Note: the PDK is modified. The flow below ran on ASAP7 with modified .lib files, in which the cells' delays, pin capacitances and power were randomly rescaled. The results are therefore not those of the original ASAP7. The other PDK files (.lef, .gds, wire RC) are unchanged.

`config.mk`:
```
export PLATFORM = asap7
export DESIGN_NAME = mbist_march_ctrl
export DESIGN_NICKNAME = d
export VERILOG_FILES = /design/src/rtl/mbist_march_ctrl.sv
export SDC_FILE = /design/constraint.sdc
export NUM_CORES = 1
export LEC_CHECK = 0
export ABC_AREA = 0
export BUFFER_PORTS_ARGS = -buffer_cell BUFx2_ASAP7_75t_R
export CELL_PAD_IN_SITES_DETAIL_PLACEMENT = 2
export CELL_PAD_IN_SITES_GLOBAL_PLACEMENT = 2
export CORE_ASPECT_RATIO = 1.2
export CORE_UTILIZATION = 42
export CORNER = TC
export DETAILED_ROUTE_END_ITERATION = 6
export PLACE_DENSITY = 0.88
export SYNTH_ARGS = -nofsm -noshare
export SYNTH_HDL_FRONTEND = slang
export SYNTH_SLANG_ARGS = --single-unit
export TC_NLDM_LIB_FILES = /design/modified/asap7sc7p5t_AO_RVT_TT_nldm_211120.lib /design/modified/asap7sc7p5t_INVBUF_RVT_TT_nldm_220122.lib /design/modified/asap7sc7p5t_OA_RVT_TT_nldm_211120.lib /design/modified/asap7sc7p5t_SIMPLE_RVT_TT_nldm_211120.lib /design/modified/asap7sc7p5t_SEQ_RVT_TT_nldm_220123.lib
```
`constraint.sdc`:
```
# times in ps, capacitances in fF
create_clock -name clk -period 1580 [get_ports clk]
set_input_delay 79 -clock clk [delete_from_list [all_inputs] [get_ports clk]]
set_output_delay 79 -clock clk [all_outputs]
set_load 1 [all_outputs]
```
`src/rtl/mbist_march_ctrl.sv`:
```
// March C- memory BIST controller.
// Sequences the six March C- elements over addresses 0..CAPACITY, issues one
// memory operation per cycle, and checks read data through a two-stage
// compare pipeline that matches the memory's two-cycle read latency.
module mbist_march_ctrl #(
   parameter int DATA_WIDTH = 8,
   parameter int ADDR_WIDTH = 9,
   parameter int CAPACITY   = 511
) (
   input  logic                  clk,
   input  logic                  rst,
   input  logic                  start,
   output logic                  write_read,
   output logic [ADDR_WIDTH-1:0] address,
   output logic [DATA_WIDTH-1:0] wdata,
   input  logic [DATA_WIDTH-1:0] rdata,
   output logic                  busy,
   output logic                  done,
   output logic                  fail,
   output logic [ADDR_WIDTH-1:0] fail_addr,
   output logic [DATA_WIDTH-1:0] fail_data,
   output logic [15:0]           err_cnt
);

   typedef enum logic [2:0] {
      ST_IDLE,
      ST_SETUP,
      ST_RUN,
      ST_DRAIN,
      ST_DONE
   } state_t;

   localparam logic [ADDR_WIDTH-1:0] LP_CAP       = ADDR_WIDTH'(CAPACITY);
   localparam logic [2:0]            LP_LAST_ELEM = 3'd5;

   // Element index 0..5 selects E0..E5 of March C-.
   // E3 and E4 walk addresses downward.
   function automatic logic f_down(input logic [2:0] e);
      return (e == 3'd3) || (e == 3'd4);
   endfunction

   // E1..E4 are (read, write) pairs; E0 is write-only, E5 read-only.
   function automatic logic f_rw(input logic [2:0] e);
      return (e >= 3'd1) && (e <= 3'd4);
   endfunction

   // Write pattern bit per element: E1 and E3 write ones, the rest zeros.
   function automatic logic f_wbit(input logic [2:0] e);
      return (e == 3'd1) || (e == 3'd3);
   endfunction

   // Expected read pattern bit: E2 and E4 read ones, the rest zeros.
   function automatic logic f_rbit(input logic [2:0] e);
      return (e == 3'd2) || (e == 3'd4);
   endfunction

   state_t                r_state;
   logic [2:0]            r_elem;
   logic                  r_phase;
   logic                  r_drain;
   logic                  r_write_read;
   logic [ADDR_WIDTH-1:0] r_address;
   logic [DATA_WIDTH-1:0] r_wdata;
   logic                  r_busy;
   logic                  r_done;

   logic                  r_p1_vld;
   logic [ADDR_WIDTH-1:0] r_p1_addr;
   logic [DATA_WIDTH-1:0] r_p1_exp;
   logic                  r_p2_vld;
   logic [ADDR_WIDTH-1:0] r_p2_addr;
   logic [DATA_WIDTH-1:0] r_p2_exp;

   logic                  r_fail;
   logic [ADDR_WIDTH-1:0] r_fail_addr;
   logic [DATA_WIDTH-1:0] r_fail_data;
   logic [15:0]           r_err_cnt;

   logic                  w_start_go;
   logic                  w_down;
   logic [ADDR_WIDTH-1:0] w_last_addr;
   logic [ADDR_WIDTH-1:0] w_next_addr;
   logic [2:0]            w_next_elem;
   logic                  w_mis;

   assign w_start_go  = start && ((r_state == ST_IDLE) || (r_state == ST_DONE));
   assign w_down      = f_down(r_elem);
   assign w_last_addr = w_down ? '0 : LP_CAP;
   assign w_next_addr = w_down ? (r_address - ADDR_WIDTH'(1))
                               : (r_address + ADDR_WIDTH'(1));
   assign w_next_elem = r_elem + 3'd1;
   assign w_mis       = r_p2_vld && (rdata != r_p2_exp);

   // Control FSM: element sequencing, address walk and registered memory command.
   always_ff @(posedge clk or posedge rst) begin
      if (rst) begin
         r_state      <= ST_IDLE;
         r_elem       <= '0;
         r_phase      <= 1'b0;
         r_drain      <= 1'b0;
         r_write_read <= 1'b0;
         r_address    <= '0;
         r_wdata      <= '0;
         r_busy       <= 1'b0;
         r_done       <= 1'b0;
      end else begin
         unique case (r_state)
            ST_IDLE, ST_DONE: begin
               r_write_read <= 1'b0;
               r_address    <= '0;
               // E0 writes zeros, so the idle value of wdata is already its pattern.
               r_wdata      <= '0;
               if (start) begin
                  r_state <= ST_SETUP;
                  r_busy  <= 1'b1;
                  r_done  <= 1'b0;
                  r_elem  <= '0;
               end
            end
            ST_SETUP: begin
               r_state      <= ST_RUN;
               r_phase      <= 1'b0;
               r_address    <= w_down ? LP_CAP : '0;
               r_write_read <= (r_elem == 3'd0);
            end
            ST_RUN: begin
               if (f_rw(r_elem) && !r_phase) begin
                  // Read just issued; the write to the same address follows.
                  r_phase      <= 1'b1;
                  r_write_read <= 1'b1;
               end else begin
                  r_phase <= 1'b0;
                  if (r_address == w_last_addr) begin
                     r_write_read <= 1'b0;
                     r_address    <= '0;
                     if (r_elem == LP_LAST_ELEM) begin
                        r_state <= ST_DRAIN;
                        r_drain <= 1'b0;
                        r_wdata <= '0;
                     end else begin
                        r_state <= ST_SETUP;
                        r_elem  <= w_next_elem;
                        r_wdata <= {DATA_WIDTH{f_wbit(w_next_elem)}};
                     end
                  end else begin
                     r_address    <= w_next_addr;
                     r_write_read <= (r_elem == 3'd0);
                  end
               end
            end
            ST_DRAIN: begin
               r_write_read <= 1'b0;
               r_address    <= '0;
               r_wdata      <= '0;
               if (r_drain) begin
                  r_state <= ST_DONE;
                  r_busy  <= 1'b0;
                  r_done  <= 1'b1;
               end else begin
                  r_drain <= 1'b1;
               end
            end
            default: begin
               r_state <= ST_IDLE;
            end
         endcase
      end
   end

   // Compare pipeline: tag each read with its address and expected word, two stages deep.
   always_ff @(posedge clk or posedge rst) begin
      if (rst) begin
         r_p1_vld  <= 1'b0;
         r_p1_addr <= '0;
         r_p1_exp  <= '0;
         r_p2_vld  <= 1'b0;
         r_p2_addr <= '0;
         r_p2_exp  <= '0;
      end else begin
         r_p1_vld  <= (r_state == ST_RUN) && !r_write_read;
         r_p1_addr <= r_address;
         r_p1_exp  <= {DATA_WIDTH{f_rbit(r_elem)}};
         r_p2_vld  <= r_p1_vld;
         r_p2_addr <= r_p1_addr;
         r_p2_exp  <= r_p1_exp;
      end
   end

   // Result tracking: sticky fail flag, first-failure capture, saturating error count.
   always_ff @(posedge clk or posedge rst) begin
      if (rst) begin
         r_fail      <= 1'b0;
         r_fail_addr <= '0;
         r_fail_data <= '0;
         r_err_cnt   <= '0;
      end else if (w_start_go) begin
         r_fail      <= 1'b0;
         r_fail_addr <= '0;
         r_fail_data <= '0;
         r_err_cnt   <= '0;
      end else if (w_mis) begin
         r_fail <= 1'b1;
         if (!r_fail) begin
            r_fail_addr <= r_p2_addr;
            r_fail_data <= rdata;
         end
         if (r_err_cnt != '1) begin
            r_err_cnt <= r_err_cnt + 16'd1;
         end
      end
   end

   assign write_read = r_write_read;
   assign address    = r_address;
   assign wdata      = r_wdata;
   assign busy       = r_busy;
   assign done       = r_done;
   assign fail       = r_fail;
   assign fail_addr  = r_fail_addr;
   assign fail_data  = r_fail_data;
   assign err_cnt    = r_err_cnt;

endmodule

```
`asap7_excerpts/config.mk`:
```
# Some lines of asap7/config.mk
# The design's config.mk overrides what is set with ?=.
export DONT_USE_CELLS          = *x1p*_ASAP7* *xp*_ASAP7*
export DONT_USE_CELLS          += SDF* ICG*
export PLACE_DENSITY ?= 0.60
export MIN_ROUTING_LAYER       ?= M2
export MIN_CLK_ROUTING_LAYER   ?= M4
export MAX_ROUTING_LAYER       ?= M7
```
`asap7_excerpts/tech.lef`:
```
# Some lines of asap7/lef/asap7_tech_1x_201209.lef
LAYER M2
  TYPE ROUTING ;
  DIRECTION HORIZONTAL ;
  WIDTH 0.018 ;
  PITCH 0.045 0.036 ;
END M2
LAYER M3
  TYPE ROUTING ;
  DIRECTION VERTICAL ;
  PITCH 0.036 ;
  WIDTH 0.018 ;
END M3
LAYER M4
  TYPE ROUTING ;
  DIRECTION HORIZONTAL ;
  PITCH 0.048 ;
  WIDTH 0.024 ;
END M4
LAYER M5
  TYPE ROUTING ;
  DIRECTION VERTICAL ;
  PITCH 0.048 ;
  WIDTH 0.024 ;
END M5
LAYER M6
  TYPE ROUTING ;
  DIRECTION HORIZONTAL ;
  PITCH 0.064 ;
  WIDTH 0.032 ;
END M6
LAYER M7
  TYPE ROUTING ;
  DIRECTION VERTICAL ;
  PITCH 0.064 ;
  WIDTH 0.032 ;
  TYPE ROUTING ;
  DIRECTION VERTICAL ;
END M7
# Some lines of asap7/lef/asap7sc7p5t_28_R_1x_220121a.lef
SITE asap7sc7p5t
  CLASS CORE ;
  SIZE 0.054 BY 0.270 ;
END asap7sc7p5t
```
`asap7_excerpts/setRC.tcl`:
```
# Some lines of asap7/setRC.tcl
# Resistance in kohm and capacitance in fF, per um of wire. Final timing uses extracted values instead.
set_layer_rc -layer M2 -resistance 4.62311E-02 -capacitance 1.84542E-01
set_layer_rc -layer M3 -resistance 3.63251E-02 -capacitance 1.53955E-01
set_layer_rc -layer M4 -resistance 2.03083E-02 -capacitance 1.89434E-01
set_layer_rc -layer M5 -resistance 1.93005E-02 -capacitance 1.71593E-01
set_layer_rc -layer M6 -resistance 1.18619E-02 -capacitance 1.76146E-01
set_layer_rc -layer M7 -resistance 1.25311E-02 -capacitance 1.47030E-01
set_wire_rc -signal -resistance 3.23151E-02 -capacitance 1.73323E-01
set_wire_rc -clock -resistance 5.13971E-02 -capacitance 1.44549E-01
```
`asap7_excerpts/modified/cells.lib`:
```
/* modified .lib: these are not the original PDK's values */
/* An excerpt, not the whole library; the values are the modified ones that the flow read. It holds,
   for a selection of cell families, the type with the most total area after synthesis of the first
   run. Some cells of the worst setup path after synthesis of the first run are included. Delay
   tables are given for some arcs of that path, cut to the rows and columns near its slews and
   loads. Where several tables fit an arc's edges, the slowest sets its delay; tables that set no
   delay on this path are left out. Further tables are examples, with their first few index points
   only. All files have the units and conditions of the first. Other cells, attributes and tables
   are omitted. */
/* /design/modified/asap7sc7p5t_AO_RVT_TT_nldm_211120.lib (modified) */
library (asap7sc7p5t_AO_RVT_TT_nldm_211120) {
  delay_model : table_lookup;
  capacitive_load_unit (1,ff);
  leakage_power_unit : "1pW";
  time_unit : "1ps";
  voltage_unit : "1V";
  nom_voltage : 0.7;
  lu_table_template (delay_template_7x7_x1) {
    variable_1 : input_net_transition;
    variable_2 : total_output_net_capacitance;
  }
  power_lut_template (power_template_7x7_x1) {
    variable_1 : input_transition_time;
    variable_2 : total_output_net_capacitance;
  }
  cell (AO21x1_ASAP7_75t_R) {
    area : 0.08748;
    leakage_power () {
      value : 214.759;
    }
    pin (Y) {
      direction : output;
      function : "(A1 * A2) + (B)";
      max_capacitance : 46.08;
      internal_power () {
        related_pin : "B";
        when : "(!A1 * !A2)";
        rise_power (power_template_7x7_x1) {
          index_1 ("5, 10, 20");
          index_2 ("0.72, 1.44");
          values ( \
            "0.0545789, 0.056768", \
            "0.0523325, 0.054398", \
            "0.0501314, 0.0518722" \
          );
        }
      }
    }
    pin (A1) {
      direction : input;
      capacitance : 0.783995;
    }
    pin (A2) {
      direction : input;
      capacitance : 0.803728;
    }
    pin (B) {
      direction : input;
      capacitance : 0.804739;
    }
  }
  cell (AOI22x1_ASAP7_75t_R) {
    area : 0.1458;
    pin (Y) {
      direction : output;
      function : "(!A1 * !B1) + (!A1 * !B2) + (!A2 * !B1) + (!A2 * !B2)";
      max_capacitance : 46.08;
      timing () {
        related_pin : "A2";
        timing_sense : negative_unate;
        timing_type : combinational;
        when : "(A1 * !B1 * B2)";
        cell_rise (delay_template_7x7_x1) {
          index_1 ("40, 80");
          index_2 ("0.72, 1.44, 2.88");
          values ( \
            "36.8237, 43.8656, 55.9216", \
            "47.8465, 57.3022, 73.3753" \
          );
        }
      }
    }
    pin (A1) {
      direction : input;
      capacitance : 1.51046;
    }
    pin (A2) {
      direction : input;
      capacitance : 1.69971;
    }
    pin (B1) {
      direction : input;
      capacitance : 1.37821;
    }
    pin (B2) {
      direction : input;
      capacitance : 1.5811;
    }
  }
}
/* /design/modified/asap7sc7p5t_INVBUF_RVT_TT_nldm_220122.lib (modified) */
library (asap7sc7p5t_INVBUF_RVT_TT_nldm_211120) {
  lu_table_template (delay_template_7x7_x1) {
    variable_1 : input_net_transition;
    variable_2 : total_output_net_capacitance;
  }
  power_lut_template (power_template_7x7_x1) {
    variable_1 : input_transition_time;
    variable_2 : total_output_net_capacitance;
  }
  cell (BUFx2_ASAP7_75t_R) {
    area : 0.0729;
    leakage_power () {
      value : 166.44;
    }
    pin (Y) {
      direction : output;
      function : "A";
      max_capacitance : 92.16;
    }
    pin (A) {
      direction : input;
      capacitance : 0.683877;
    }
  }
  cell (BUFx6f_ASAP7_75t_R) {
    area : 0.1458;
    pin (Y) {
      direction : output;
      function : "A";
      max_capacitance : 184.32;
      timing () {
        related_pin : "A";
        timing_sense : positive_unate;
        timing_type : combinational;
        cell_fall (delay_template_7x7_x1) {
          index_1 ("20, 40, 80, 160");
          index_2 ("5.76, 11.52, 23.04");
          values ( \
            "46.0186, 53.4035, 66.5463", \
            "58.0205, 65.662, 78.9125", \
            "74.7021, 82.6624, 96.2562", \
            "97.3262, 106.03, 120.239" \
          );
        }
      }
    }
    pin (A) {
      direction : input;
      capacitance : 1.53967;
    }
  }
  cell (INVx1_ASAP7_75t_R) {
    area : 0.04374;
    leakage_power () {
      value : 130.455;
    }
    pin (Y) {
      direction : output;
      function : "!A";
      max_capacitance : 46.08;
      internal_power () {
        related_pin : "A";
        rise_power (power_template_7x7_x1) {
          index_1 ("5, 10");
          index_2 ("0.72, 1.44, 2.88");
          values ( \
            "0.0875347, 0.089825, 0.0913723", \
            "0.0836906, 0.0858514, 0.086513" \
          );
        }
      }
    }
    pin (A) {
      direction : input;
      capacitance : 0.582732;
    }
  }
  cell (INVx8_ASAP7_75t_R) {
    area : 0.1458;
    pin (Y) {
      direction : output;
      function : "!A";
      max_capacitance : 368.64;
      timing () {
        related_pin : "A";
        timing_sense : negative_unate;
        timing_type : combinational;
        cell_fall (delay_template_7x7_x1) {
          index_1 ("80, 160");
          index_2 ("5.76, 11.52, 23.04");
          values ( \
            "27.626, 38.3653, 54.2774", \
            "35.6456, 50.0869, 71.9593" \
          );
        }
      }
    }
    pin (A) {
      direction : input;
      capacitance : 4.33394;
    }
  }
}
/* /design/modified/asap7sc7p5t_OA_RVT_TT_nldm_211120.lib (modified) */
library (asap7sc7p5t_OA_RVT_TT_nldm_211120) {
  lu_table_template (delay_template_7x7_x1) {
    variable_1 : input_net_transition;
    variable_2 : total_output_net_capacitance;
  }
  cell (OA21x2_ASAP7_75t_R) {
    area : 0.10206;
    leakage_power () {
      value : 307.632;
    }
    pin (Y) {
      direction : output;
      function : "(A1 * B) + (A2 * B)";
      max_capacitance : 92.16;
      timing () {
        related_pin : "A1";
        timing_sense : positive_unate;
        timing_type : combinational;
        cell_rise (delay_template_7x7_x1) {
          index_1 ("80, 160");
          index_2 ("1.44, 2.88");
          values ( \
            "71.9289, 78.9158", \
            "91.1032, 98.4512" \
          );
        }
      }
    }
    pin (A1) {
      direction : input;
      capacitance : 0.571325;
    }
    pin (A2) {
      direction : input;
      capacitance : 0.602438;
    }
    pin (B) {
      direction : input;
      capacitance : 0.589834;
    }
  }
}
/* /design/modified/asap7sc7p5t_SIMPLE_RVT_TT_nldm_211120.lib (modified) */
library (asap7sc7p5t_SIMPLE_RVT_TT_nldm_211120) {
  lu_table_template (delay_template_7x7_x1) {
    variable_1 : input_net_transition;
    variable_2 : total_output_net_capacitance;
  }
  cell (AND2x2_ASAP7_75t_R) {
    area : 0.08748;
    leakage_power () {
      value : 284.593;
    }
    pin (Y) {
      direction : output;
      function : "(A * B)";
      max_capacitance : 92.16;
      timing () {
        related_pin : "A";
        timing_sense : positive_unate;
        timing_type : combinational;
        cell_rise (delay_template_7x7_x1) {
          index_1 ("5, 10");
          index_2 ("1.44, 2.88, 5.76");
          values ( \
            "28.6475, 33.9301, 43.1081", \
            "30.4333, 35.6999, 44.9132" \
          );
        }
      }
    }
    pin (A) {
      direction : input;
      capacitance : 0.531659;
    }
    pin (B) {
      direction : input;
      capacitance : 0.578954;
    }
  }
  cell (FAx1_ASAP7_75t_R) {
    area : 0.20412;
    leakage_power () {
      value : 534.716;
    }
    pin (CON) {
      direction : output;
      function : "(!A * !B) + (!A * !CI) + (!B * !CI)";
      max_capacitance : 46.08;
      timing () {
        related_pin : "CI";
        timing_sense : negative_unate;
        timing_type : combinational;
        when : "(!A * B)";
        cell_rise (delay_template_7x7_x1) {
          index_1 ("40, 80");
          index_2 ("0.72, 1.44, 2.88");
          values ( \
            "32.7258, 39.4981, 52.1747", \
            "42.6694, 51.7927, 66.8484" \
          );
        }
      }
    }
    pin (SN) {
      direction : output;
      function : "(A * B * !CI) + (A * !B * CI) + (!A * B * CI) + (!A * !B * !CI)";
      max_capacitance : 46.08;
    }
    pin (A) {
      direction : input;
      capacitance : 1.93658;
    }
    pin (B) {
      direction : input;
      capacitance : 2.11651;
    }
    pin (CI) {
      direction : input;
      capacitance : 1.58413;
    }
  }
  cell (NAND2x1_ASAP7_75t_R) {
    area : 0.08748;
    leakage_power () {
      value : 194.332;
    }
    pin (Y) {
      direction : output;
      function : "(!A) + (!B)";
      max_capacitance : 46.08;
    }
    pin (A) {
      direction : input;
      capacitance : 1.12881;
    }
    pin (B) {
      direction : input;
      capacitance : 1.12898;
    }
  }
  cell (NAND2x2_ASAP7_75t_R) {
    area : 0.1458;
    pin (Y) {
      direction : output;
      function : "(!A) + (!B)";
      max_capacitance : 92.16;
      timing () {
        related_pin : "B";
        timing_sense : negative_unate;
        timing_type : combinational;
        cell_rise (delay_template_7x7_x1) {
          index_1 ("20, 40, 80, 160");
          index_2 ("5.76, 11.52, 23.04, 46.08");
          values ( \
            "31.4659, 47.4004, 79.1834, 142.26", \
            "41.5133, 57.9763, 89.4716, 152.33", \
            "56.4551, 77.2839, 110.229, 172.721", \
            "77.5938, 106.846, 149.8, 215.254" \
          );
        }
      }
    }
    pin (A) {
      direction : input;
      capacitance : 2.19114;
    }
    pin (B) {
      direction : input;
      capacitance : 2.32505;
    }
  }
  cell (NOR2x1_ASAP7_75t_R) {
    area : 0.08748;
    leakage_power () {
      value : 98.4754;
    }
    pin (Y) {
      direction : output;
      function : "(!A * !B)";
      max_capacitance : 46.08;
    }
    pin (A) {
      direction : input;
      capacitance : 1.39189;
    }
    pin (B) {
      direction : input;
      capacitance : 1.41388;
    }
  }
  cell (NOR2x2_ASAP7_75t_R) {
    area : 0.1458;
    pin (Y) {
      direction : output;
      function : "(!A * !B)";
      max_capacitance : 92.16;
      timing () {
        related_pin : "B";
        timing_sense : negative_unate;
        timing_type : combinational;
        cell_rise (delay_template_7x7_x1) {
          index_1 ("20, 40");
          index_2 ("2.88, 5.76, 11.52");
          values ( \
            "27.8574, 37.9106, 57.6939", \
            "35.6625, 48.6313, 68.9693" \
          );
        }
      }
    }
    pin (A) {
      direction : input;
      capacitance : 2.6838;
    }
    pin (B) {
      direction : input;
      capacitance : 2.85065;
    }
  }
  cell (OR3x1_ASAP7_75t_R) {
    area : 0.08748;
    leakage_power () {
      value : 221.282;
    }
    pin (Y) {
      direction : output;
      function : "(A) + (B) + (C)";
      max_capacitance : 46.08;
      timing () {
        related_pin : "A";
        timing_sense : positive_unate;
        timing_type : combinational;
        cell_rise (delay_template_7x7_x1) {
          index_1 ("5, 10");
          index_2 ("0.72, 1.44");
          values ( \
            "18.0944, 22.2564", \
            "20.3733, 24.5275" \
          );
        }
      }
    }
    pin (A) {
      direction : input;
      capacitance : 0.709811;
    }
    pin (B) {
      direction : input;
      capacitance : 0.663674;
    }
    pin (C) {
      direction : input;
      capacitance : 0.664018;
    }
  }
  cell (TIEHIx1_ASAP7_75t_R) {
    area : 0.04374;
    leakage_power () {
      value : 1.99918;
    }
    pin (H) {
      direction : output;
      function : "1";
    }
  }
  cell (XNOR2x2_ASAP7_75t_R) {
    area : 0.16038;
    leakage_power () {
      value : 501.458;
    }
    pin (Y) {
      direction : output;
      function : "(A * B) + (!A * !B)";
      max_capacitance : 92.16;
      timing () {
        related_pin : "A";
        timing_sense : positive_unate;
        timing_type : combinational;
        when : "B";
        cell_rise (delay_template_7x7_x1) {
          index_1 ("5, 10, 20");
          index_2 ("1.44, 2.88");
          values ( \
            "32.6224, 38.1279", \
            "34.3424, 39.8472", \
            "37.6915, 43.178" \
          );
        }
      }
    }
    pin (A) {
      direction : input;
      capacitance : 0.924022;
    }
    pin (B) {
      direction : input;
      capacitance : 0.893331;
    }
  }
}
/* /design/modified/asap7sc7p5t_SEQ_RVT_TT_nldm_220123.lib (modified) */
library (asap7sc7p5t_SEQ_RVT_TT_nldm_220123) {
  lu_table_template (delay_template_7x7) {
    variable_1 : input_net_transition;
    variable_2 : total_output_net_capacitance;
  }
  power_lut_template (passive_power_template_7x1) {
    variable_1 : input_transition_time;
  }
  cell (DFFASRHQNx1_ASAP7_75t_R) {
    area : 0.37908;
    leakage_power () {
      value : 398.206;
    }
    pin (QN) {
      direction : output;
      function : "IQN";
      max_capacitance : 46.08;
      timing () {
        related_pin : "CLK";
        timing_sense : non_unate;
        timing_type : rising_edge;
        cell_fall (delay_template_7x7) {
          index_1 ("5, 10, 20");
          index_2 ("1.44, 2.88");
          values ( \
            "95.9194, 110.907", \
            "98.7655, 113.76", \
            "104.308, 119.305" \
          );
        }
      }
    }
    pin (CLK) {
      direction : input;
      capacitance : 0.453641;
      internal_power () {
        when : "(!D * !RESETN * !SETN * !QN)";
        rise_power (passive_power_template_7x1) {
          index_1 ("5, 10");
          values ( \
            "0.141517, 0.139977" \
          );
        }
      }
    }
    pin (D) {
      direction : input;
      capacitance : 0.550445;
    }
    pin (RESETN) {
      direction : input;
      capacitance : 0.724994;
    }
    pin (SETN) {
      direction : input;
      capacitance : 1.05786;
    }
    ff (IQN,IQNN) {
      clear : "!SETN";
      clocked_on : "CLK";
      next_state : "!D";
      preset : "!RESETN";
    }
  }
}
```
Results with the modified .lib:
## Word level (Yosys, flattened, before mapping)

Cells that the tools add are included.

- Order comparisons: 2
- Bitwise logic cells: 0
- Equality and inequality tests: 20
- Multiply operators: 0
- Reductions and logical operators: 31
- Divide/modulo/power cells: 0
- Add/sub/neg operators: 4
- Shift-type cells: 0
- Muxes and demuxes: 47

Operator list:

| operator | number |
|---|---|
| $mux 9 | 8 |
| $mux 16 | 3 |
| $mux 8 | 6 |
| $pmux 9 s3 | 1 |
| $mux 3 | 8 |
| $add 16x1->16 const B | 1 |
| $ne 16x16->1 const B | 1 |
| $pmux 8 s2 | 1 |
| $eq 3x2->1 const B | 5 |
| $reduce_bool 2->1 | 7 |
| $mux 1 | 12 |
| $ne 2x2->1 const B | 6 |
| $pmux 3 s4 | 1 |
| $add 9x1->9 const B | 1 |
| $eq 3x3->1 const B | 3 |
| $eq 9x9->1 | 1 |
| $sub 9x1->9 const B | 1 |
| $ne 8x8->1 | 1 |
| $pmux 1 s2 | 4 |
| $reduce_and 4->1 | 2 |
| $eq 3x1->1 const B | 2 |
| $logic_not 3->1 | 2 |
| $pmux 3 s2 | 1 |
| $reduce_and 2->1 | 3 |
| other kinds (14) | 23 |

- RAM bits: 0
- Output and inout bits: 54
- Memories kept: 0
- Bits in latches: 0
- Word-level logic and storage cells: 123
- Input port bits: 11
- Register bits: 84
- ROM bits: 0

## Depth between registers and ports, before layout

Gate-level depths: netlist of the first run.

- Depth after elaboration: 7
- Gate-level depth with buffers: 13
- Depth with buffers taken out: 12

## Worst setup path before layout of the first run

OpenSTA, ideal clock, no wires.

- Path kind: reg-to-reg
- Start point: reg r_elem[1]
- End point: reg r_address[8] (netlist: address[8])
- Required time: 1,533.6 ps
- Buffers on the path: 1
- Setup time: 46.4 ps
- Clock period less this slack: 761.8 ps
- Arrival: 715.4 ps
- Slack: 818.2 ps
- Cell stages (with the launch flop): 13
- Cells stage by stage: DFFASRHQNx1 -> BUFx6f -> NOR2x2 -> NAND2x2 -> NAND2x2 -> INVx8 -> FAx1 -> INVx1 -> AO32x1 -> AOI22x1 -> OA21x2 -> OAI21x1 -> AOI22x1

- Cells in the longest elaborated chain, start to end: 7
- Elaborated cells between the ends (all ways): 16
- Those cells by class: order compare: 2; eq/ne: 4; mux: 6; reduce/logical: 4

Ends and longest elaborated chain:

| what | RTL line | source |
|---|---|---|
| from (decl) | 58 | `logic [2:0] r_elem;` |
| from (signal assigned) | 142 | `r_elem <= w_next_elem;` |
| $eq 3x2->1 / $eq 3x3->1 (equally long branches) | 39 | `return (e == 3'd3) \|\| (e == 3'd4);` |
| $logic_or 1x1->1 | 39 |  |
| $mux 9 | 88 | `assign w_last_addr = w_down ? '0 : LP_CAP;` |
| $eq 9x9->1 | 133 | `if (r_address == w_last_addr) begin` |
| $mux 9 | 133 |  |
| $mux 9 | 127 | `if (f_rw(r_elem) && !r_phase) begin` |
| $pmux 9 s3 | 107 | `unique case (r_state)` |
| to (signal assigned) | 123 | `r_address <= w_down ? LP_CAP : '0;` |
| to (signal assigned) | 146 | `r_address <= w_next_addr;` |
| to (decl) | 62 | `logic [ADDR_WIDTH-1:0] r_address;` |

Several ways; a longest one is shown, not always the timed one. The select of a mux whose other input is x is not followed.
A chain may end at the register's enable or synchronous reset.

## Worst setup path in the final report of the first run

Same ends and word-level chain as after synthesis.

## Cells and area after synthesis of the first run, for the excerpt's cell types

Instances and area:

| library cell | number | area (µm²) |
|---|---|---|
| DFFASRHQNx1 | 77 | 29.189 |
| INVx1 | 75 | 3.280 |
| AO21x1 | 27 | 2.362 |
| AND2x2 | 19 | 1.662 |
| OA21x2 | 15 | 1.531 |
| XNOR2x2 | 9 | 1.443 |
| BUFx2 | 15 | 1.094 |
| NAND2x1 | 12 | 1.050 |
| OR3x1 | 12 | 1.050 |
| NOR2x1 | 10 | 0.875 |
| AOI22x1 | 4 | 0.583 |
| BUFx6f | 4 | 0.583 |
| NAND2x2 | 3 | 0.437 |
| FAx1 | 2 | 0.408 |
| NOR2x2 | 2 | 0.292 |
| INVx8 | 1 | 0.146 |
| TIEHIx1 | 1 | 0.044 |
| other types (23) | 101 | 12.058 |
| all cells | 389 | 58.087 |

## Worst setup path after synthesis of the first run, arc by arc

OpenSTA, ideal clock, no wires.

- Path kind: reg-to-reg
- Launch clock arrival: 0.0 ps

Arc by arc:

| library cell | pins | edges | input slew (ps) | fanout | output load (fF) | arc delay (ps) | arrival at the output (ps) |
|---|---|---|---|---|---|---|---|
| DFFASRHQNx1 | CLK to QN | rise to fall | 0.0 | 1 | 1.54 | 94.1 | 94.1 |
| BUFx6f | A to Y | fall to fall | 47.0 | 9 | 9.69 | 66.2 | 160.3 |
| NOR2x2 | B to Y | fall to rise | 33.0 | 5 | 5.51 | 43.9 | 204.1 |
| NAND2x2 | B to Y | rise to fall | 57.4 | 4 | 4.49 | 31.9 | 236.0 |
| NAND2x2 | B to Y | fall to rise | 42.0 | 10 | 12.07 | 60.5 | 296.5 |
| INVx8 | A to Y | rise to fall | 85.2 | 10 | 9.21 | 34.7 | 331.2 |
| FAx1 | CI to CON | fall to rise | 40.9 | 1 | 0.58 | 31.6 | 362.8 |
| INVx1 | A to Y | rise to fall | 52.6 | 3 | 2.90 | 44.9 | 407.7 |
| AO32x1 | A3 to Y | fall to fall | 50.7 | 4 | 4.27 | 99.3 | 507.1 |
| AOI22x1 | B1 to Y | fall to rise | 63.8 | 4 | 3.42 | 67.0 | 574.1 |
| OA21x2 | A1 to Y | rise to rise | 84.1 | 2 | 1.78 | 74.6 | 648.7 |
| OAI21x1 | A2 to Y | rise to fall | 28.7 | 1 | 1.70 | 29.1 | 677.8 |
| AOI22x1 | A2 to Y | fall to rise | 49.4 | 1 | 0.55 | 37.6 | 715.4 |

- Arrival: 715.4 ps
- Required time: 1,533.6 ps
- Slack: 818.2 ps

Results with the modified .lib:
==> metrics.md, run 1 <==
| Metric | Value |
|---|---|
| CP Cell Sequence | `NOR2x2 > NAND2x2 > NAND2x2 > INVx8 > FAx1 > INVx1 > AO32x1 > AOI22x1 > OA21x2 > OAI21x1 > AOI22x1` |
| Wire length on M4 | `74 µm` |
| #FFs+latches synth | `77` |
| CP Buf/Inv Count | `2` |
| Tcrit/Tclk final | `0.561` |
| Setup CP Type | `reg2reg` |
| Die Width | `12.7 µm` |
| DR WL M3 | `739 µm` |
| Clock latency on the worst-skew pair | `144 ps` |
| Total Wirelength | `1.32 mm` |
| Post-synth top area share | `0.503` |
| Vert. Die Dim | `14.9 µm` |
| First-pass GRT wire length | `2.11 mm` |
| Yosys warns | `1` |
| Max Cap Viol | `0` |
| CTS tree | `built` |
| Dpl hpwl | `959 µm` |
| Clock Skews | `10.5 ps` |
| Worst setup startpoint | `r_elem[1]$_DFFE_PP0P_` |
| RSZ-0062 raised after global routing | `false` |
| Xor/xnor cell area share of the yosys netlist | `0.0276` |
| Leak | `81.2 nW` |
| Grt ovf | `0` |
| Worst path required time | `1685 ps` |
| Placer's final routability congestion estimate | `0.512` |
| Synth unique cells | `40` |
| H-tree Lvls | `3` |
| N_diodes | `0` |
| CTS Sinks | `77` |
| Via Count | `4096` |
| Power Density | `2330 nW/µm²` |
| Max-slew violations | `0` |
| Ratio of cells with drive above 1 in the final layout | `0.290` |
| Worst-path clk slew | `49 ps` |
| Seq/Total Area, Yosys | `0.503` |
| Post-synth top flop | `DFFASRHQNx1` |
| Post-synthesis simple-gate area fraction | `0.193` |
| Yosys top cell by area | `DFFASRHQNx1` |
| Max Fanout on Critical Path | `10` |
| Overall Power | `161 µW` |
| Outcome | `finished clean` |
| Avg Inst Size Synth | `0.149 µm²` |
| Largest stage delay on the critical path | `184 ps` |
| Non-Filler Instances | `629` |
| Slowest-stage cell, CP | `DFFASRHQNx1` |
| Post_cts resized | `0` |
| Number of buffers added on ports | `64` |
| Min Tclk post-route | `886 ps` |
| Vias in the first global route | `4021` |
| Via density | `6.51` |
| Crit path launch type | `flop` |
| FFs w/ async S/R, synth | `1.00` |
| Core box area | `136 µm²` |
| DIE AREA | `190 µm²` |
| Slew HR | `0.211` |
| Mean routed wirelength per cell | `2.10 µm` |
| Row count | `47` |
| Top sig layer | `M5` |
| Worst hold start | `start` |
| Remaining antenna violation count after routing | `0` |
| Routed M2 length | `476 µm` |
| GRT Util Overall | `0.0860` |
| Fmax | `1130 MHz` |
| Most frequent cells after synthesis | `77 x DFFASRHQNx1, 75 x INVx1, 27 x AO21x1, 19 x AND2x2, 18 x AND3x1` |
| Complex-gate fraction of the synthesized area | `0.175` |
| Most common cell in the synthesized netlist | `DFFASRHQNx1` |
| Iter 0 DRT Violations | `110` |
| Total negative setup slack | `0 ps` |
| Main combinational cell family by area after synthesis | `simple AND/OR/NAND/NOR gates` |
| Worst Setup End Kind | `flop` |
| Largest net degree at the start of global routing | `45` |
| Reg-to-reg slack, setup | `694 ps` |
| CTS buffer count | `9` |
| Nets | `543` |
| Initial Utilization | `0.428` |
| Peak VDD IR | `0.000689 V` |
| Io pins | `65` |
| Reg2reg start | `r_elem[1]$_DFFE_PP0P_` |
| Synth top area cells | `DFFASRHQNx1 50%, INVx1 5.6%, AO21x1 4.1%, AND2x2 2.9%, AND3x1 2.7%` |
| First-pass DRT Iterations | `2` |
| DRC violations left | `0` |
| Root buf cell | `BUFx4` |
| Final number of hold-violating endpoints | `0` |
| Max Root-Sink Buffers | `2` |
| Syn Inst Count | `389` |
| # setup viols final | `0` |
| Adder-Cell Fraction of Synth Area | `0.00703` |
| Placed Instances | `603` |
| Actual slew at the worst max-slew pin | `252 ps` |
| Worst EP arrival | `991 ps` |
| Hold crit path type | `in2reg` |
| Area growth syn-to-layout | `19.5%` |
| Synthesized cell area | `58.1 µm²` |
| CP delay by family, top | `compound AO/OA/AOI/OAI gates` |
| Smallest hold slack | `14.2 ps` |
## per-stage QoR
step                instance area (µm²)  worst slack [ps]   util
floorplan                          61.4               818      -
global placement                   66.9               728  0.493
detailed placement                 66.9               703  0.493
CTS                                69.4               697  0.511
global route                       69.4               664  0.511
finish                             69.4               694  0.511
## where the power goes
part / switching (mW) / internal, mW
logic: 0.0551 / 0.0261
clock network: 0.0219 / 0.00841
registers: 0.0155 / 0.0342
total: 0.0926 / 0.0688
## state kept, by name (all words and copies together), names as in the netlist, 3 cells and up
signal,flops
err_cnt,16
fail_addr,9
address,9
r_p2_addr,9
fail_data,8
r_elem,3
r_p1_addr,9
r_state,3
## kinds of logic (layout without fill, tap and decap cells)
group	count (synthesis)	in the layout
compound gates	89	89
flops	77	77
other cells	1	77
simple gates	113	113
fa+ha+maj	2	2
xor+xnor	10	10
buf+inv	97	167
## final timing paths
path,endpoint,cells past startpoint
worst max-delay path,address[8]$_DFFE_PP0P_,11
worst min-delay path,r_state[1]$_DFFE_PP0P_,2
worst max register to register,address[8]$_DFFE_PP0P_,11
worst min register to register,r_p2_vld$_DFF_PP0_,1
max in group asynchronous,r_state[0]$_DFFE_PP0P_,5
min in group asynchronous,r_p2_addr[5]$_DFF_PP0_,4
## final cells by class
| class | instances | area (µm²) |
|---|---|---|
| clock buffers | 10 | 1.04 |
| tie cells | 77 | 3.37 |
| repair buffers | 75 | 5.48 |
| fillers | 926 | 66.3 |
| multi-input cells | 214 | 23.4 |
| inverters | 76 | 3.46 |
| clock inverters | 6 | 0.758 |
| flip-flops and latches | 77 | 29.2 |
| well taps | 94 | 2.74 |
## layout by cell type, fill, tap and decap left out, types with 2 or more instances in the layout
master / count
OR2x2: 5
INVx4: 3
FAx1: 2
OA21x2: 15
OA211x2: 3
OR4x1: 10
AO22x1: 9
TIEHIx1: 77
AND4x1: 8
NAND2x2: 3
AO21x1: 27
XNOR2x2: 9
OAI22x1: 9
BUFx4: 9
NOR2x2: 2
OAI21x1: 7
AND2x2: 19
NAND3x1: 2
INVx3: 2
BUFx2: 74
OR3x1: 12
AOI21x1: 6
NOR2x1: 10
AND3x1: 18
INVx1: 74
DFFASRHQNx1: 77
AOI22x1: 4
AO221x1: 4
OR5x1: 9
NAND2x1: 12
## metal layers
layer	GRT usage	up-vias
M1	-	1501
M2	0.180	2354
M3	0.195	202
M4	0.0186	39
M5	0.0208	0
M6	0	0
M7	0	-
## timing repair
action / in CTS / in global routing
endpoints found under the hold margin: 41 / 0
hold buffers: 10 / 0
setup buffers: 0 / 0
(Power assumes the default switching activity.)
==> run 2, diff against run 1 <==
ABC_AREA = 1   (was 0)
CORE_UTILIZATION = 35   (was 42)
PLACE_DENSITY = 0.8   (was 0.88)
clock period = 736 ps   (was 1580 ps; I/O delays follow)
Results with the modified .lib:
==> metrics.md, run 2 <==
| Metric | Value |
|---|---|
| Dpl hpwl | `1.01 mm (+5.2%)` |
| N_diodes | `0 (unchanged)` |
| Reg-to-reg slack, setup | `15 ps (-679 ps)` |
| Flop pwr share | `0.219 (-0.089)` |
| Final core occ | `0.440 (-0.0717)` |
| Power Density | `5950 nW/µm² (+160%)` |
| Reg2reg start | `r_elem[2]$_DFFE_PP0P_` |
| First-pass DRT Iterations | `4 (+2)` |
| Comb pwr share | `0.641 (+0.137)` |
| Worst Setup End Kind | `flop` |
| Via density | `5.81 (-11%)` |
| Smallest hold slack | `6.90 ps (-7.25 ps)` |
| Fmax | `1390 MHz (+23%)` |
| Non-Filler Instances | `773 (+23%)` |
| Fin area | `81.1 µm² (+17%)` |
| Seq/Total Area, Yosys | `0.447 (-0.0555)` |
| DIE AREA | `245 µm² (+30%)` |
| Cell mode on critical path | `NAND2x2` |
| Most frequent cells in the layout | `113 x NAND2x1, 85 x BUFx2, 77 x INVx1, 77 x DFFASRHQNx1, 77 x TIEHIx1` |
| Via Count | `4490 (+9.6%)` |
| Post-synth top area share | `0.447 (-0.0555)` |
| Synth unique cells | `32 (-20%)` |
| DRC violations left | `0 (unchanged)` |
| GRT Util Overall | `0.0714 (-0.0146)` |
| CP Buf/Inv Count | `2 (unchanged)` |
| Clock Skews | `9.13 ps (-1.36 ps)` |
| Number of buffers added on ports | `64 (unchanged)` |
| Commonest non-fill, non-tap cell in the layout | `NAND2x1` |
| Peak VDD IR | `0.00171 V (+150%)` |
| Most common cell in the synthesized netlist | `NAND2x1` |
| Nets | `671 (+24%)` |
| NetSw | `293 µW (+220%)` |
| CTS Sinks | `77 (unchanged)` |
| Largest stage delay on the critical path | `152 ps (-32 ps)` |
| CP Cell Sequence | `INVx3 > NAND3x2 > NAND2x2 > XOR2x2 > AND2x2 > NAND3x1 > OAI21x1 > NAND2x2 > INVx5 > NAND2x2 > NAND2x1 > NAND2x1` |
| Post-synth top flop | `DFFASRHQNx1` |
| Actual slew at the worst max-slew pin | `240 ps (-12.2 ps)` |
| Core box area | `184 µm² (+36%)` |
| Iter 0 DRT Violations | `128 (+16%)` |
| CP Depth | `12 (+1)` |
| Synthesized cell area | `65.3 µm² (+12%)` |
| Max Root-Sink Buffers | `2 (unchanged)` |
| FFs w/ async S/R, synth | `1.00 (unchanged)` |
| Slowest-stage cell, CP | `DFFASRHQNx1` |
| Largest register FFs | `16 (unchanged)` |
| Reg-to-reg endpoint | `r_elem[0]$_DFFE_PP0P_` |
| H-tree Lvls | `3 (unchanged)` |
| Vert. Die Dim | `17.0 µm (+14%)` |
| CTS buffer count | `9 (unchanged)` |
| Total Wirelength | `1.41 mm (+7.1%)` |
| Yosys warns | `1 (unchanged)` |
| Row count | `55 (+17%)` |
| Syn Inst Count | `476 (+22%)` |
| Largest net degree at the start of global routing | `78 (+73%)` |
| FF-to-FF path depth | `12 (+1)` |
| Most frequent cells after synthesis | `114 x NAND2x1, 79 x INVx1, 77 x DFFASRHQNx1, 31 x NAND3x1, 27 x AND2x2` |
| Max Fanout on Critical Path | `7 (-3)` |
| Remaining antenna violation count after routing | `0 (unchanged)` |
| Crit path launch type | `flop` |
| CP delay by family, top | `simple AND/OR/NAND/NOR gates` |
| Clk pwr share | `0.140 (-0.048)` |
| Hold crit path type | `in2reg` |
| Max-slew violations | `0 (unchanged)` |
| Vias in the first global route | `4659 (+16%)` |
| Outcome | `finished clean` |
| Worst hold start | `rdata[4]` |
| Placer's final routability congestion estimate | `0.525 (+2.4%)` |
| Ratio of cells with drive above 1 in the final layout | `0.302 (+0.0119)` |
| Avg Inst Size Synth | `0.137 µm² (-8.1%)` |
| Hold endpoint | `fail_data[4]$_DFFE_PP0P_` |
| Worst EP arrival | `834 ps (-157 ps)` |
| Fillcell total | `1181 (+28%)` |
| Clock latency on the worst-skew pair | `145 ps (about the same)` |
| Tcrit/Tclk final | `0.980 (+0.419)` |
| Root buf cell | `BUFx4` |
| Yosys top cell by area | `DFFASRHQNx1` |
| Grt ovf | `0 (unchanged)` |
| Leak | `103 nW (+26%)` |
| Worst-path clk slew | `54 ps (+5 ps)` |
| Worst path required time | `849 ps (-836 ps)` |
| Setup CP Type | `reg2reg` |
| CTS tree | `built` |
| Slew HR | `0.249 (+0.0380)` |
| Hold Crit Depth | `5 (+3)` |
| Placed inst area | `76.4 µm² (+14%)` |
| Die Width | `14.5 µm (+14%)` |
| Io pins | `65 (unchanged)` |
| Sw Share | `0.608 (+0.0343)` |
| # setup viols final | `0 (unchanged)` |
| Mean routed wirelength per cell | `1.83 µm (-13%)` |
| Final number of hold-violating endpoints | `0 (unchanged)` |
| Area growth syn-to-layout | `24.2%` |
| #FFs+latches synth | `77 (unchanged)` |
| Initial Utilization | `0.354 (-0.0740)` |
| Max Cap Viol | `0 (unchanged)` |
| Internal power | `189 µW (+180%)` |
| Placed Instances | `723 (+20%)` |
| First-pass GRT wire length | `2.23 mm (+5.9%)` |
| Synth top area cells | `DFFASRHQNx1 45%, NAND2x1 15%, NAND3x1 7.6%, INVx1 5.3%, AND2x2 3.6%` |
| Min Tclk post-route | `721 ps (-165 ps)` |
==> run 2: cell types whose count changed after synthesis, moves of 5 or more <==
cell / previous run / this run
NAND3x1: 2 / 31
NAND2x1: 12 / 114
AO21x1: 27 / 13
XNOR2x2: 9 / 1
OAI22x1: 9 / 2
OR4x1: 10 / 1
INVx2: 0 / 5
XOR2x2: 1 / 12
AND2x2: 19 / 27
OA21x2: 15 / 7
OR5x1: 9 / 1
AO22x1: 9 / 0
==> run 2: what timing repair did <==
action,in CTS,in global routing
pin swaps,1,7
hold buffers,20,1
setup buffers,2,11
endpoints found under the setup margin,5,4
hold endpoints to repair,87,1
gates resized for setup,1,6
==> run 2: per-layer routing <==
| metal | vias up | wire (µm) | track usage |
|---|---|---|---|
| M6 | 0 | 0 | 0 |
| M4 | 47 | 55 | 0.0122 |
| M2 | 2579 | 535 | 0.144 |
| M1 | 1734 | - | - |
| M5 | 0 | 40 | 0.0265 |
| M7 | - | 0 | 0 |
| M3 | 130 | 783 | 0.163 |
==> run 2: final cells by class <==
cell class                 count  area [µm²]  share of cell area
tap                          110        3.21              0.0395
multi-input combinational    292        30.8               0.380
clock buffer                  11        1.15              0.0142
inverter                      89        4.20              0.0518
tie                           77        3.37              0.0415
clock inverter                 5       0.496             0.00611
sequential                    77        29.2               0.360
timing repair buffer         112        8.68               0.107
==> run 2: cell families after synthesis <==
group | after synthesis | share of synthesized area
other cells | 1 | 0.000670
xor+xnor | 13 | 0.0319
compound gates | 44 | 0.0752
fa+ha+maj | 2 | 0.00625
buf+inv | 106 | 0.0851
simple gates | 233 | 0.354
flops | 77 | 0.447
==> run 2: stage by stage <==
| step | setup TNS [ps] | worst slack (ps) | power [mW] |
|---|---|---|---|
| after floorplan | 0 | 20.0 | 0.347 |
| after global placement | 0 | 14.2 | 0.393 |
| after detailed placement | -19.8 | -9.10 | 0.399 |
| after CTS | 0 | 2.28 | 0.471 |
| after global routing | -15.7 | -8.80 | 0.508 |
| final | 0 | 14.9 | 0.483 |
==> run 2: worst min-delay path, cell delays in order <==
cell,delay [ps]
BUFx2,30
BUFx2,43
BUFx2,46
NAND2x1,21
NAND2x1,15
==> run 2: how the worst max path moves through the flow <==
stage,startpoint,endpoint
finish,r_elem[2]$_DFFE_PP0P_,r_elem[0]$_DFFE_PP0P_
global route,r_elem[1]$_DFFE_PP0P_,r_elem[0]$_DFFE_PP0P_
CTS,r_elem[1]$_DFFE_PP0P_,r_elem[0]$_DFFE_PP0P_
detailed placement,r_elem[1]$_DFFE_PP0P_,r_elem[2]$_DFFE_PP0P_
global placement,r_elem[1]$_DFFE_PP0P_,r_elem[2]$_DFFE_PP0P_
floorplan,r_elem[0]$_DFFE_PP0P_,r_elem[2]$_DFFE_PP0P_
==> run 2: power by group through the flow <==
stage	registers, mW	clock network [mW]	logic [mW]
floorplan	0.104	0	0.243
detailed placement	0.108	0	0.291
global route	0.108	0.0736	0.327
finish	0.106	0.0677	0.309
CTS	0.105	0.0694	0.297
global placement	0.106	0	0.287
==> run 3, diff against run 2 <==
ABC_AREA = default   (was 1)
PLACE_DENSITY = 0.79   (was 0.8)
Results with the modified .lib:
==> metrics.md, run 3 (synthesis results as in run 1) <==
| Metric | Value |
|---|---|
| Outcome | `finished clean` |
| # setup viols final | `0 (unchanged)` |
| Clock latency on the worst-skew pair | `143 ps (-2 ps)` |
| Slowest-stage cell, CP | `DFFASRHQNx1` |
| Worst setup startpoint | `r_elem[1]$_DFFE_PP0P_` |
| CTS buffer count | `9 (unchanged)` |
| CTS Sinks | `77 (unchanged)` |
| Peak VDD IR | `0.00109 V (-36%)` |
| Die Width | `13.8 µm (-4.9%)` |
| GRT Util Overall | `0.0768 (+0.00538)` |
| DRC violations left | `0 (unchanged)` |
| Ratio of cells with drive above 1 in the final layout | `0.330 (+0.0287)` |
| Reg2reg start | `r_elem[1]$_DFFE_PP0P_` |
| Remaining antenna violation count after routing | `0 (unchanged)` |
| Setup CP Type | `reg2reg` |
| Hold crit path type | `in2reg` |
| Slew HR | `0.183 (-0.0663)` |
| Fin area | `72.1 µm² (-11%)` |
| Fillcell total | `1044 (-12%)` |
| Critical Path Sink | `address[8]$_DFFE_PP0P_` |
| Io pins | `65 (unchanged)` |
| Total Wirelength | `1.35 mm (-4.7%)` |
| Max-slew violations | `0 (unchanged)` |
| Sw Share | `0.567 (-0.0405)` |
| Area growth syn-to-layout | `24.1%` |
| CP delay by family, top | `compound AO/OA/AOI/OAI gates` |
| Number of buffers added on ports | `64 (unchanged)` |
| Crit path launch type | `flop` |
| Commonest non-fill, non-tap cell in the layout | `BUFx2` |
| Min Tclk post-route | `709 ps (-12.0 ps)` |
| Iter 0 DRT Violations | `118 (-7.8%)` |
| Largest stage delay on the critical path | `155 ps (+3 ps)` |
| Placer's final routability congestion estimate | `0.522 (-0.42%)` |
| Flop pwr share | `0.296 (+0.077)` |
| Register area | `29.2 µm² (unchanged)` |
| Largest register FFs | `16 (unchanged)` |
| Leak | `86.7 nW (-16%)` |
| Row count | `51 (-7.3%)` |
| CP Depth | `11 (-1)` |
| Clk pwr share | `0.180 (+0.040)` |
| N_diodes | `0 (unchanged)` |
| Multi-input logic area | `23.5 µm² (-24%)` |
| Via Count | `4160 (-7.3%)` |
| Max Root-Sink Buffers | `2 (unchanged)` |
| Max Cap Viol | `0 (unchanged)` |
| Max Fanout on Critical Path | `4 (-3)` |
| Initial Utilization | `0.360 (+0.00592)` |
| DIE AREA | `222 µm² (-9.7%)` |
| Dpl hpwl | `982 µm (-2.7%)` |
| Internal power | `152 µW (-20%)` |
| Actual slew at the worst max-slew pin | `261 ps (+21.2 ps)` |
| CP Cell Sequence | `NOR2x2 > NAND2x2 > NAND2x2 > INVx8 > FAx1 > INVx2 > AO32x2 > AOI22x1 > OA21x2 > OAI21x1 > AOI22x1` |
| Fmax | `1410 MHz (+1.7%)` |
| Reg-to-reg endpoint | `address[8]$_DFFE_PP0P_` |
| Worst-path clk slew | `49 ps (-5 ps)` |
| Placed inst area | `68.8 µm² (-9.9%)` |
| Largest net degree at the start of global routing | `78 (unchanged)` |
| Vert. Die Dim | `16.1 µm (-5.0%)` |
| Smallest hold slack | `9.37 ps (+2.47 ps)` |
| Reg-to-reg slack, setup | `27 ps (+12 ps)` |
| Vias in the first global route | `4230 (-9.2%)` |
| Tcrit/Tclk final | `0.963 (-0.0164)` |
| RSZ-0062 raised after global routing | `false` |
| H-tree Lvls | `3 (unchanged)` |
| Nets | `574 (-14%)` |
| Comb pwr share | `0.524 (-0.117)` |
| Worst EP arrival | `815 ps (-20 ps)` |
| NetSw | `199 µW (-32%)` |
| DR WL M3 | `739 µm (-5.6%)` |
| First-pass DRT Iterations | `3 (-1)` |
| Worst Setup End Kind | `flop` |
| Clock Skews | `9.39 ps (+0.256 ps)` |
| Core box area | `161 µm² (-13%)` |
| CP Buf/Inv Count | `2 (unchanged)` |
| Via density | `6.23 (+7.2%)` |
| Final number of hold-violating endpoints | `0 (unchanged)` |
| Grt ovf | `0 (unchanged)` |
| Most frequent cells in the layout | `83 x BUFx2, 77 x DFFASRHQNx1, 77 x TIEHIx1` |
| Root buf cell | `BUFx4` |
| Wire length on M4 | `54 µm (-1.8%)` |
| Worst path required time | `841 ps (-7 ps)` |
| CTS tree | `built` |
| Mean routed wirelength per cell | `2.02 µm (+10%)` |
| FF-to-FF path depth | `11 (-1)` |
| Power Density | `4870 nW/µm² (-18%)` |
| Routed M2 length | `508 µm (-5.0%)` |
| First-pass GRT wire length | `2.19 mm (-1.7%)` |
[run 3: power by group through the flow]
stage	registers [mW]	clock network [mW]	logic, mW
after floorplan	0.0999	0	0.149
after global placement	0.105	0	0.179
after detailed placement	0.107	0	0.182
after CTS	0.104	0.0645	0.185
after global routing	0.107	0.0685	0.197
final	0.104	0.0630	0.184
[run 3: how the worst min path moves through the flow]
stage,to,startpoint,depth (start not counted)
finish,r_state[1]$_DFFE_PP0P_,start,3
global route,r_state[1]$_DFFE_PP0P_,start,3
CTS,fail_addr[4]$_DFFE_PP0P_,rst,4
detailed placement,r_p2_addr[8]$_DFF_PP0_,r_p1_addr[8]$_DFF_PP0_,1
global placement,r_p2_addr[3]$_DFF_PP0_,r_p1_addr[3]$_DFF_PP0_,1
floorplan,fail_data[0]$_DFFE_PP0P_,rdata[0],1
[run 3: final cells by class]
type | count | area share
Sequential cell | 77 | 0.405
Multi-Input combinational cell | 215 | 0.326
Timing Repair Buffer | 105 | 0.111
Tie cell | 77 | 0.0467
Clock inverter | 5 | 0.00546
Inverter | 76 | 0.0481
Clock buffer | 11 | 0.0160
Tap cell | 102 | 0.0413
[run 3: what timing repair did]
| item | in CTS | in global routing |
|---|---|---|
| resized for setup | 0 | 1 |
| hold endpoints to repair | 86 | 22 |
| pin swaps | 1 | 0 |
| setup buffers | 2 | 0 |
| hold buffers | 18 | 1 |
| cloned | 0 | 1 |
| setup endpoints to repair | 5 | 8 |
[run 3: worst reg2reg max path: stages (launching register included)]
cell and delay (ps):
DFFASRHQNx1 155, NOR2x2 53, NAND2x2 28, NAND2x2 41
INVx8 19, FAx1 31, INVx2 36, AO32x2 94
AOI22x1 67, OA21x2 74, OAI21x1 30, AOI22x1 43
[run 3: layer usage]
metal,part of all wire,track usage,vias to the layer above
M7,0,0,-
M3,0.55,0.172,145
M1,-,-,1566
M6,0,0,0
M2,0.38,0.158,2404
M5,0.034,0.0252,0
M4,0.040,0.0166,45
[run 3: stage by stage]
stage	setup TNS, ps	total power, mW	utilization	worst slack (ps)	cells
4_1_cts	0	0.354	0.445	3.87	666
3_5_place_dp	-4.51	0.288	0.427	-4.51	630
6_report	0	0.351	0.447	26.9	668
5_1_grt	0	0.372	0.447	1.82	668
3_3_place_gp	0	0.284	0.427	14.7	630
2_1_floorplan	-20.1	0.249	-	-16.2	465
